===== src/rtl/alu_ctl_ex.sv =====
// ID-side ALU control decode and ID/EX pipeline register.
// Produces ctl/operands consumed by the EX-stage ALU one cycle later.
module alu_ctl_ex #(
    parameter int         WIDTH   = 32,
    parameter logic [3:0] NOP_CTL = 4'b0000
) (
    input  logic             clk,
    input  logic             reset_n,
    input  logic             id_valid,
    input  logic [5:0]       id_op,
    input  logic [5:0]       id_funct,
    input  logic [15:0]      id_imm,
    input  logic [WIDTH-1:0] id_rs_data,
    input  logic [WIDTH-1:0] id_rt_data,
    input  logic             stall,
    input  logic             flush,
    output logic             ex_valid,
    output logic [3:0]       ex_ctl,
    output logic [WIDTH-1:0] ex_a,
    output logic [WIDTH-1:0] ex_b,
    output logic             ex_ovf_en,
    output logic [1:0]       ex_branch,
    output logic             ex_ri
);

    localparam logic [3:0] CTL_ADD = 4'b0010;
    localparam logic [3:0] CTL_SUB = 4'b0110;
    localparam logic [3:0] CTL_AND = 4'b0000;
    localparam logic [3:0] CTL_OR  = 4'b0001;
    localparam logic [3:0] CTL_NOR = 4'b1100;
    localparam logic [3:0] CTL_XOR = 4'b1101;
    localparam logic [3:0] CTL_SLT = 4'b0111;

    logic             valid_d, valid_q;
    logic [3:0]       ctl_d, ctl_q;
    logic [WIDTH-1:0] a_d, a_q;
    logic [WIDTH-1:0] b_d, b_q;
    logic             ovf_d, ovf_q;
    logic [1:0]       br_d, br_q;
    logic             ri_d, ri_q;
    logic [WIDTH-1:0] sext, zext;

    assign sext = {{(WIDTH-16){id_imm[15]}}, id_imm};
    assign zext = {{(WIDTH-16){1'b0}}, id_imm};

    always_comb begin
        valid_d = id_valid;
        ctl_d   = NOP_CTL;
        a_d     = '0;
        b_d     = '0;
        ovf_d   = 1'b0;
        br_d    = 2'b00;
        ri_d    = 1'b0;
        case (id_op)
            6'h00: begin
                a_d = id_rs_data;
                b_d = id_rt_data;
                case (id_funct)
                    6'h20: begin ctl_d = CTL_ADD; ovf_d = 1'b1; end
                    6'h21: ctl_d = CTL_ADD;
                    6'h22: begin ctl_d = CTL_SUB; ovf_d = 1'b1; end
                    6'h23: ctl_d = CTL_SUB;
                    6'h24: ctl_d = CTL_AND;
                    6'h25: ctl_d = CTL_OR;
                    6'h26: ctl_d = CTL_XOR;
                    6'h27: ctl_d = CTL_NOR;
                    6'h2A: ctl_d = CTL_SLT;
                    default: ri_d = 1'b1;
                endcase
            end
            6'h08: begin
                ctl_d = CTL_ADD; a_d = id_rs_data; b_d = sext; ovf_d = 1'b1;
            end
            6'h09, 6'h23, 6'h2B: begin
                ctl_d = CTL_ADD; a_d = id_rs_data; b_d = sext;
            end
            6'h0A: begin ctl_d = CTL_SLT; a_d = id_rs_data; b_d = sext; end
            6'h0C: begin ctl_d = CTL_AND; a_d = id_rs_data; b_d = zext; end
            6'h0D: begin ctl_d = CTL_OR;  a_d = id_rs_data; b_d = zext; end
            6'h0E: begin ctl_d = CTL_XOR; a_d = id_rs_data; b_d = zext; end
            6'h04, 6'h05: begin
                ctl_d = CTL_SUB;
                a_d   = id_rs_data;
                b_d   = id_rt_data;
                br_d  = id_op[0] ? 2'b10 : 2'b01;
            end
            // lui: OR with a zero operand places imm in the upper half
            6'h0F: begin ctl_d = CTL_OR; b_d = zext << 16; end
            default: ri_d = 1'b1;
        endcase
        if (ri_d || !id_valid) begin
            ctl_d = NOP_CTL;
            a_d   = '0;
            b_d   = '0;
            ovf_d = 1'b0;
            br_d  = 2'b00;
        end
        if (!id_valid) ri_d = 1'b0;
    end

    always_ff @(posedge clk or negedge reset_n) begin
        if (!reset_n) begin
            valid_q <= 1'b0;
            ctl_q   <= NOP_CTL;
            a_q     <= '0;
            b_q     <= '0;
            ovf_q   <= 1'b0;
            br_q    <= 2'b00;
            ri_q    <= 1'b0;
        end else if (flush) begin
            valid_q <= 1'b0;
            ctl_q   <= NOP_CTL;
            a_q     <= '0;
            b_q     <= '0;
            ovf_q   <= 1'b0;
            br_q    <= 2'b00;
            ri_q    <= 1'b0;
        end else if (!stall) begin
            valid_q <= valid_d;
            ctl_q   <= ctl_d;
            a_q     <= a_d;
            b_q     <= b_d;
            ovf_q   <= ovf_d;
            br_q    <= br_d;
            ri_q    <= ri_d;
        end
    end

    assign ex_valid  = valid_q;
    assign ex_ctl    = ctl_q;
    assign ex_a      = a_q;
    assign ex_b      = b_q;
    assign ex_ovf_en = ovf_q;
    assign ex_branch = br_q;
    assign ex_ri     = ri_q;

endmodule


===== config.mk =====
export PLATFORM = ihp-sg13g2
export DESIGN_NAME = alu_ctl_ex
export DESIGN_NICKNAME = d
export VERILOG_FILES = /design/src/rtl/alu_ctl_ex.sv
export SDC_FILE = /design/constraint.sdc
export NUM_CORES = 1
export LEC_CHECK = 0
export BUFFER_PORTS_ARGS = -buffer_cell sg13g2_buf_2
export CORE_ASPECT_RATIO = 2
export CORE_MARGIN = 20
export CORE_UTILIZATION = 49
export CTS_CLUSTER_DIAMETER = 80
export DETAILED_ROUTE_END_ITERATION = 6
export GPL_TIMING_DRIVEN = 0
export PLACE_DENSITY = 0.87
export SLEW_MARGIN = 30
export SYNTH_ARGS = -nofsm -noshare
export SYNTH_HDL_FRONTEND = slang
export SYNTH_SLANG_ARGS = --single-unit

===== constraint.sdc =====
create_clock -name clk -period 1.3 [get_ports clk]
set_input_delay 0.195 -clock clk [delete_from_list [all_inputs] [get_ports clk]]
set_output_delay 0.195 -clock clk [all_outputs]
set_load 0.01 [all_outputs]

* Yosys cells after proc, flatten, opt, wreduce, memory -nomap -nowiden
Cells that the tools add are included.
Word-level totals: bits in registers 73, word-level logic and storage cells 73
Cells by class: equal/unequal tests 21, mux-type cells 30, reductions and logical operators 15
Operators with widths (number):
- $mux 32 | 7
- $pmux 32 s4 | 1
- $eq 6x6->1 const B | 11
- $pmux 4 s6 | 2
- $eq 6x4->1 const B | 7
- $reduce_or 11->1 | 2
- $eq 6x3->1 const B | 2
- $mux 4 | 3
- $mux 1 | 10
- $mux 2 | 5
- $reduce_or 2->1 | 5
- $reduce_or 9->1 | 1
- $logic_not 6->1 | 1
- $reduce_or 3->1 | 2
- $reduce_or 5->1 | 1
- $pmux 1 s2 | 2
- $reduce_or 4->1 | 1
- $ne 2x1->1 const B | 1
- $logic_not 1->1 | 1
- $logic_or 1x1->1 | 1

* Depth between registers and ports, before layout
Gate-level depths: netlist of run 1.
depth in word-level cells 8, mapped depth 9, mapped depth without buffers 5

* Worst setup path after synthesis of run 1
No wires, ideal clock.
path type input-to-reg, start input id_op[1], end register ctl_q[1], in the netlist ex_ctl[1], library setup time 0.129 ns, arrival 1.009 ns, required time 1.171 ns, setup slack 0.163 ns, cell stages on the path 9, cells stage by stage buf_8 > or2_1 > mux2_1 > a21o_1 > a21o_1 > buf_4 > buf_16 > buf_16 > o21ai_1
On the way: word-level cells in the longest chain between the ends 7
Ends and longest elaborated chain:
- start: declaration | line 10 | input logic [5:0] id_op,
- $eq 6x4->1, or another cell as far along | line 54 | case (id_op)
- $reduce_or 11->1 (no source line)
- $pmux 1 s2 | line 54
- $logic_or 1x1->1 | line 91 | if (ri_d || !id_valid) begin
- $mux 4 (*) | line 91
- $mux 4 (*) | line 118 | end else if (!stall) begin
- $mux 4 (*) | line 110 | end else if (flush) begin
- end signal: assignment | line 120 | ctl_q <= ctl_d;
- end: declaration | line 35 | logic [3:0] ctl_d, ctl_q;
Every way passes the cells marked *; elsewhere a longest branch is shown, timed or not. The select of a mux whose other input is x is not followed. A chain may end at the register's enable or synchronous reset.

* Worst setup path in the final report of run 1
start input id_op[3], end register b_q[27], in the netlist ex_b[27]
On the way: word-level cells in the longest chain between the ends 7
Ends and longest elaborated chain:
- $eq 6x4->1, or another cell as far along | line 54
- $reduce_or 11->1 (no source line)
- $pmux 1 s2 | line 54
- $logic_or 1x1->1 | line 91
- $mux 32 (*) | line 91
- $mux 32 (*) | line 118
- $mux 32 (*) | line 110
- end signal: assignment | line 106 | b_q <= '0;
- end signal: assignment | line 114 | b_q <= '0;
- end signal: assignment | line 122 | b_q <= b_d;
- end: declaration | line 37 | logic [WIDTH-1:0] b_d, b_q;
Marks and branches as above.

==> metrics.yaml, run 1 <==
synthesis:
  ys_seq_area_frac: 0.553
  yosysTopAreaCellShare: 0.553
  ys_seq_elements: 73
  synth_top_cell_by_area: "dfrbpq_1"
  yosys-top-cells-area: "dfrbpq_1 (55%), a21o_1 (7.3%), o21ai_1 (6.0%), nand2_1 (5.5%), and2_1 (4.9%)"
  ys_types: 32
  synth_cells: 346
  synth.avg_cell_area_um2: 18.7
  synth_fp_nets: 443
  ys_warn_count: 1
  synth_area_um2: 6460
floorplan:
  die_x_um: 121
  fp.dieArea_um2: 24500
  tap_cells: 0
  initial_core_util: 0.505
  coreArea_um2: 12800
  rows: 42
  num_io_pins: 170
  fp.dieH_um: 202
clocking:
  clockBufferDepth: 2
  tritoncts: "built"
  clk_latency_ps: 290
  cts_buffers: 17
  cts_sinks: 73
  clockRootBuffer: "buf_8"
  cts.reportedPaths.clkPinSlew_ps: 30
  cts-hold-fix-buffers: 0
  h-tree-depth: 4
global_route:
  grtUsageTotal: 0.106
  grt_pass1_vias: 3456
  grt_max_degree: 17
  grt_pass1_wl_mm: 27.2
  grt-ovfl-total: 0
  grt_antenna_before_repair: 0
routing:
  drt_iter0_drc: 278
  wirelength_mm: 19.2
  ant_nets: 0
  drt_first_pass_iters: 5
  wl_per_cell_um: 33.0
  post-route-drc-count: 0
  vias_per_cell: 6.31
  via_count: 3669
cells_and_area:
  most-common-layout-cells: "buf_2 (179), dfrbpq_1 (73), nand2_1 (49)"
  fill_cells: 575
  finalInstanceArea_um2: 9150
  diodes: 0
  drive_above_1_share: 0.379
  syn_to_final_growth_pct: 41.5
  layout_commonest_cell: "buf_2"
  fin_nets: 673
power:
  ir_worst_vdd_mv: 20.9
  leakagePower_nw: 308
  p_comb_frac: 0.055
  p_seq_frac: 0.510
  p_int_w: 0.00507
  p_sw_w: 0.000928
  cellPowerDensity_nw_per_um2: 656
  total_power_w: 0.00600
  p_sw_frac: 0.155
  p_clk_frac: 0.434
critical_path:
  worstPathRequired_ps: 1460
  arrival_ps: 1390
  crit_type: "primary input to flip-flop"
  r2r-end: "ex_a[4]$_DFFE_PN0P_"
  cp_max_fo: 8
  ff2ff_path_depth: 2
  ff2ff_setup_slack_ps: 820
  startpoint_type: "primary input"
  end_kind: "flip-flop"
  regToRegStartpoint: "ex_a[4]$_DFFE_PN0P_"
place:
  portBuffers: 166
  post-dp-hpwl_mm: 15.6
  placed_cell_area_um2: 8240
  place_ws_ps: -581
  globalplace.congestion: 0.582
sta:
  setup_ws_ps: 62.3
  hold_viol: 0
  finClkSkew_ps: 0
  max_slew.worst_pin.slew_ps: 247
  period_minus_slack_ps: 1240
  max-slew-margin-rel: 0.902
  rsz0062_at_grt: "false"
  drv_fanout: 1
  slew_viol_final: 0
  finalSetupViolCount: 0
  fmax_mhz: 808
  fin_crit_sh: 0.952
status:
  outcome: "finished, violations left"
  violations: "fanout limit"
hold_path:
  hold_start: "flush"
  hold_path_class: "primary input to flip-flop"
  holdPathEnd: "ex_valid$_DFFE_PN0P_"
  whs_path_depth: 2
flow_run:
  maxCapViolCount: 0
==> cells in the mapped netlist <==
cell,count
a21o_1,37
a21oi_1,2
a21oi_2,2
a221oi_1,17
a22oi_1,22
and2_1,35
and3_1,1
and4_1,1
buf_1,8
buf_16,2
buf_2,6
buf_4,6
buf_8,6
dfrbpq_1,73
inv_1,4
mux2_1,1
nand2_1,49
nand2b_1,3
nand2b_2,1
nand3_1,3
nand3b_1,4
nand4_1,1
nor2_1,5
nor2b_1,3
nor2b_2,1
nor3_1,2
nor4_1,1
nor4_2,1
o21ai_1,43
or2_1,4
or3_1,1
xor2_1,1
==> metrics by stage <==
step	setup TNS [ps]	cells	hold WS, ps	util
floorplan	0	346	248	-
global placement	-391	512	272	0.622
detailed placement	-21210	550	277	0.644
CTS	0	574	18.1	0.708
global route	0	581	23.3	0.714
finish	0	581	36.2	0.714
==> registers in the layout (all words and copies together) (netlist names) <==
name and flops:
ex_valid 1, ex_branch 2, ex_ovf_en 1, ex_b 32, ex_ctl 4, ex_ri 1, ex_a 32
==> power groups by stage <==
stage               Clock [W]  Combinational (W)  Sequential, W
global route          0.00271           0.000356        0.00306
finish                0.00261           0.000331        0.00306
CTS                   0.00262           0.000321        0.00306
global placement            0           0.000281        0.00309
floorplan                   0           0.000113        0.00309
detailed placement          0           0.000316        0.00309
==> layout make-up <==
type                       instances  area [µm²]  share of cell area
timing repair buffer             211        1890               0.206
inverter                           4        21.8             0.00238
clock buffer                      17         749              0.0819
sequential                        73        3580               0.391
clock inverter                     7        38.1             0.00417
buffer                            28         437              0.0478
multi-input combinational        241        2440               0.266
==> worst max-delay path by stage <==
stage / endpoint / cells past startpoint / startpoint
4_1_cts: ex_a[9]$_DFFE_PN0P_ / 11 / id_op[2]
2_1_floorplan: ex_ctl[1]$_DFFE_PN0P_ / 9 / id_op[1]
5_1_grt: ex_b[27]$_DFFE_PN0P_ / 9 / id_op[3]
3_5_place_dp: ex_b[1]$_DFFE_PN0P_ / 12 / id_op[2]
3_3_place_gp: ex_a[26]$_DFFE_PN0P_ / 1 / reset_n
6_report: ex_b[27]$_DFFE_PN0P_ / 9 / id_op[3]
==> logic make-up after synthesis <==
kind of cell	synth area share
and+or+nand+nor	0.156
xor gates and xnor gates	0.00225
muxes	0.00281
AOI/OAI and AO/OA	0.216
buffers and inverters	0.0702
DFF	0.553
==> worst max-delay path: stages <==
cell,delay [ps]
buf_4,60
buf_1,140
nor4_2,220
and2_1,140
buf_2,100
buf_4,100
buf_1,180
a221oi_1,150
o21ai_1,100
==> metal layers <==
layer	up-vias	track usage	wire length, µm
Metal1	1764	-	-
Metal2	1730	0.308	10900
Metal3	175	0.131	7060
Metal4	0	0.00336	1220
Metal5	-	0	0
==> timing repair <==
item                                    in CTS  in global routing
resized for setup                           10                  8
endpoints found under the setup margin      40                 43
pin swaps                                    0                  5
setup buffers                                0                  7
Power figures use the tool's default switching activity.
==> run 2: changes to the inputs <==
--- a/config.mk
+++ b/config.mk
@@ -7,7 +7,6 @@
 export LEC_CHECK = 0
 export BUFFER_PORTS_ARGS = -buffer_cell sg13g2_buf_2
 export CORE_ASPECT_RATIO = 2
-export CORE_MARGIN = 20
 export CORE_UTILIZATION = 49
 export CTS_CLUSTER_DIAMETER = 80
 export DETAILED_ROUTE_END_ITERATION = 6
==> metrics.yaml, run 2 (synthesis gave the netlist of run 1 again) <==
cells_and_area:
  most-common-layout-cells: "buf_2 (179), dfrbpq_1 (73), nand2_1 (49)"
  diodes: 0  # unchanged
  drive_above_1_share: 0.382  # +0.00329
  finalInstanceArea_um2: 9110  # -0.40%
  layout_commonest_cell: "buf_2"
  fin_nets: 668  # -0.74%
  syn_to_final_growth_pct: 41.0
clocking:
  cts-hold-fix-buffers: 0  # unchanged
  h-tree-depth: 4  # unchanged
  cts_sinks: 73  # unchanged
  clockBufferDepth: 2  # unchanged
  cts.reportedPaths.clkPinSlew_ps: 30  # about the same
  clockRootBuffer: "buf_8"
  tritoncts: "built"
  clk_latency_ps: 290  # about the same
  cts_buffers: 17  # unchanged
floorplan:
  coreArea_um2: 12800  # unchanged
  fp.dieArea_um2: 22900  # -6.5%
  die_x_um: 116  # -4.1%
  initial_core_util: 0.505  # unchanged
  tap_cells: 0  # unchanged
  num_io_pins: 170  # unchanged
  fp.dieH_um: 197  # -2.5%
  rows: 42  # unchanged
critical_path:
  crit_slowest_cell: "buf_4"
  regToRegStartpoint: "ex_a[25]$_DFFE_PN0P_"
  cp_max_fo: 8  # unchanged
  cp_cell_sequence: "buf_2, buf_8, buf_4, nand3b_1, nand3b_1, a21o_1, a221oi_1, buf_4, buf_8, buf_1, a21o_1"
  end_kind: "flip-flop"
  critPathLaunch: "id_op[2]"
  worstPathRequired_ps: 1480  # +20 ps
  crit_type: "primary input to flip-flop"
  startpoint_type: "primary input"
  max_stage_delay_ps: 170  # -50 ps
  arrival_ps: 1430  # +40 ps
flow_run:
  maxCapViolCount: 0  # unchanged
power:
  ir_worst_vdd_mv: 7.37  # -65%
  cellPowerDensity_nw_per_um2: 659  # +0.54%
  leakagePower_nw: 307  # about the same
sta:
  fin_crit_sh: 0.958  # +0.00558
  max-slew-margin-rel: 0.904  # +0.00270
  finClkSkew_ps: 0  # unchanged
  finalSetupViolCount: 0  # unchanged
  fin_worst_hold_slack_ps: 42.8  # +6.57 ps
  slew_viol_final: 0  # unchanged
  max_slew.worst_pin.slew_ps: 240  # -6.78 ps
  drv_fanout: 1  # unchanged
  fmax_mhz: 803  # -0.58%
  period_minus_slack_ps: 1240  # +7.26 ps
  hold_viol: 0  # unchanged
routing:
  vias_per_cell: 6.38  # +0.98%
  drt_first_pass_iters: 4  # -1
  ant_nets: 0  # unchanged
  wl_per_cell_um: 32.6  # -1.0%
  wirelength_mm: 18.8  # -1.9%
  via_count: 3673  # +0.11%
  drt_iter0_drc: 332  # +19%
  post-route-drc-count: 0  # unchanged
hold_path:
  hold_path_class: "primary input to flip-flop"
  hold_start: "flush"
place:
  placed_cell_area_um2: 8240  # unchanged
  portBuffers: 166  # unchanged
  post-dp-hpwl_mm: 15.4  # -1.3%
  globalplace.congestion: 0.593  # +2.0%
global_route:
  grt_pass1_vias: 3629  # +5.0%
  grtUsageTotal: 0.113  # +0.00703
  grt_max_degree: 17  # unchanged
  grt_pass1_wl_mm: 27.7  # +1.6%
  grt-ovfl-total: 0  # unchanged
  grt_antenna_before_repair: 0  # unchanged
status:
  violations: "fanout limit"
  outcome: "finished, violations left"
-- run 2: cell count changes in the layout (fill, tap and decap cells not counted) --
| cell | delta |
|---|---|
| buf_1 | -5 |
-- run 2: where the power goes --
group / internal, W / switching (W)
logic: 0.000155 / 0.000176
clock network: 0.00186 / 0.000758
registers: 0.00306 / 0.00000450
total: 0.00507 / 0.000938
-- run 2: what timing repair did --
| action | CTS | global route |
|---|---|---|
| gates cloned | 0 | 0 |
| setup buffers | 2 | 0 |
| setup endpoints to repair | 35 | 37 |
| pin swaps | 3 | 3 |
| resized for setup | 8 | 10 |
-- run 2: area by class of cell --
cell class,instances,area (µm²)
multi-input cells,241,2440
clock buffers,17,749
inverters,4,21.8
plain buffers,28,437
fillers,585,3690
repair buffers,206,1850
clock inverters,7,38.1
flip-flops and latches,73,3580
-- run 2: critical path: cells and delay by family --
family	cells	cell delay, ps
AOI/OAI and AO/OA	3	400
and+or+nand+nor	2	180
buffers and inverters	6	660
-- run 2: final timing paths --
path,end,slack [ps],cells past startpoint
max,ex_a[10]$_DFFE_PN0P_,60,11
min,ex_valid$_DFFE_PN0P_,40,2
max reg2reg,ex_a[25]$_DFFE_PN0P_,810,2
min reg2reg,ex_ovf_en$_DFFE_PN0P_,280,2
max in group asynchronous,ex_b[27]$_DFFE_PN0P_,460,4
min in group asynchronous,ex_b[24]$_DFFE_PN0P_,250,2
-- run 2: metal layers --
metal   routed length [µm]  global-route usage
Metal4                1570              0.0122
Metal3                6630               0.138
Metal2               10600               0.330
Metal5                  34                   0
-- run 2: metrics by stage --
stage / setup TNS (ps) / power, W / std cells / utilization / worst slack (ps)
floorplan: 0 / 0.00321 / 346 / - / 163
global placement: -932 / 0.00337 / 512 / 0.622 / -32.3
detailed placement: -20680 / 0.00341 / 550 / 0.644 / -572
CTS: 0 / 0.00601 / 576 / 0.708 / 2.17
global route: -42.5 / 0.00614 / 576 / 0.712 / -16.2
finish: 0 / 0.00601 / 576 / 0.712 / 55.0
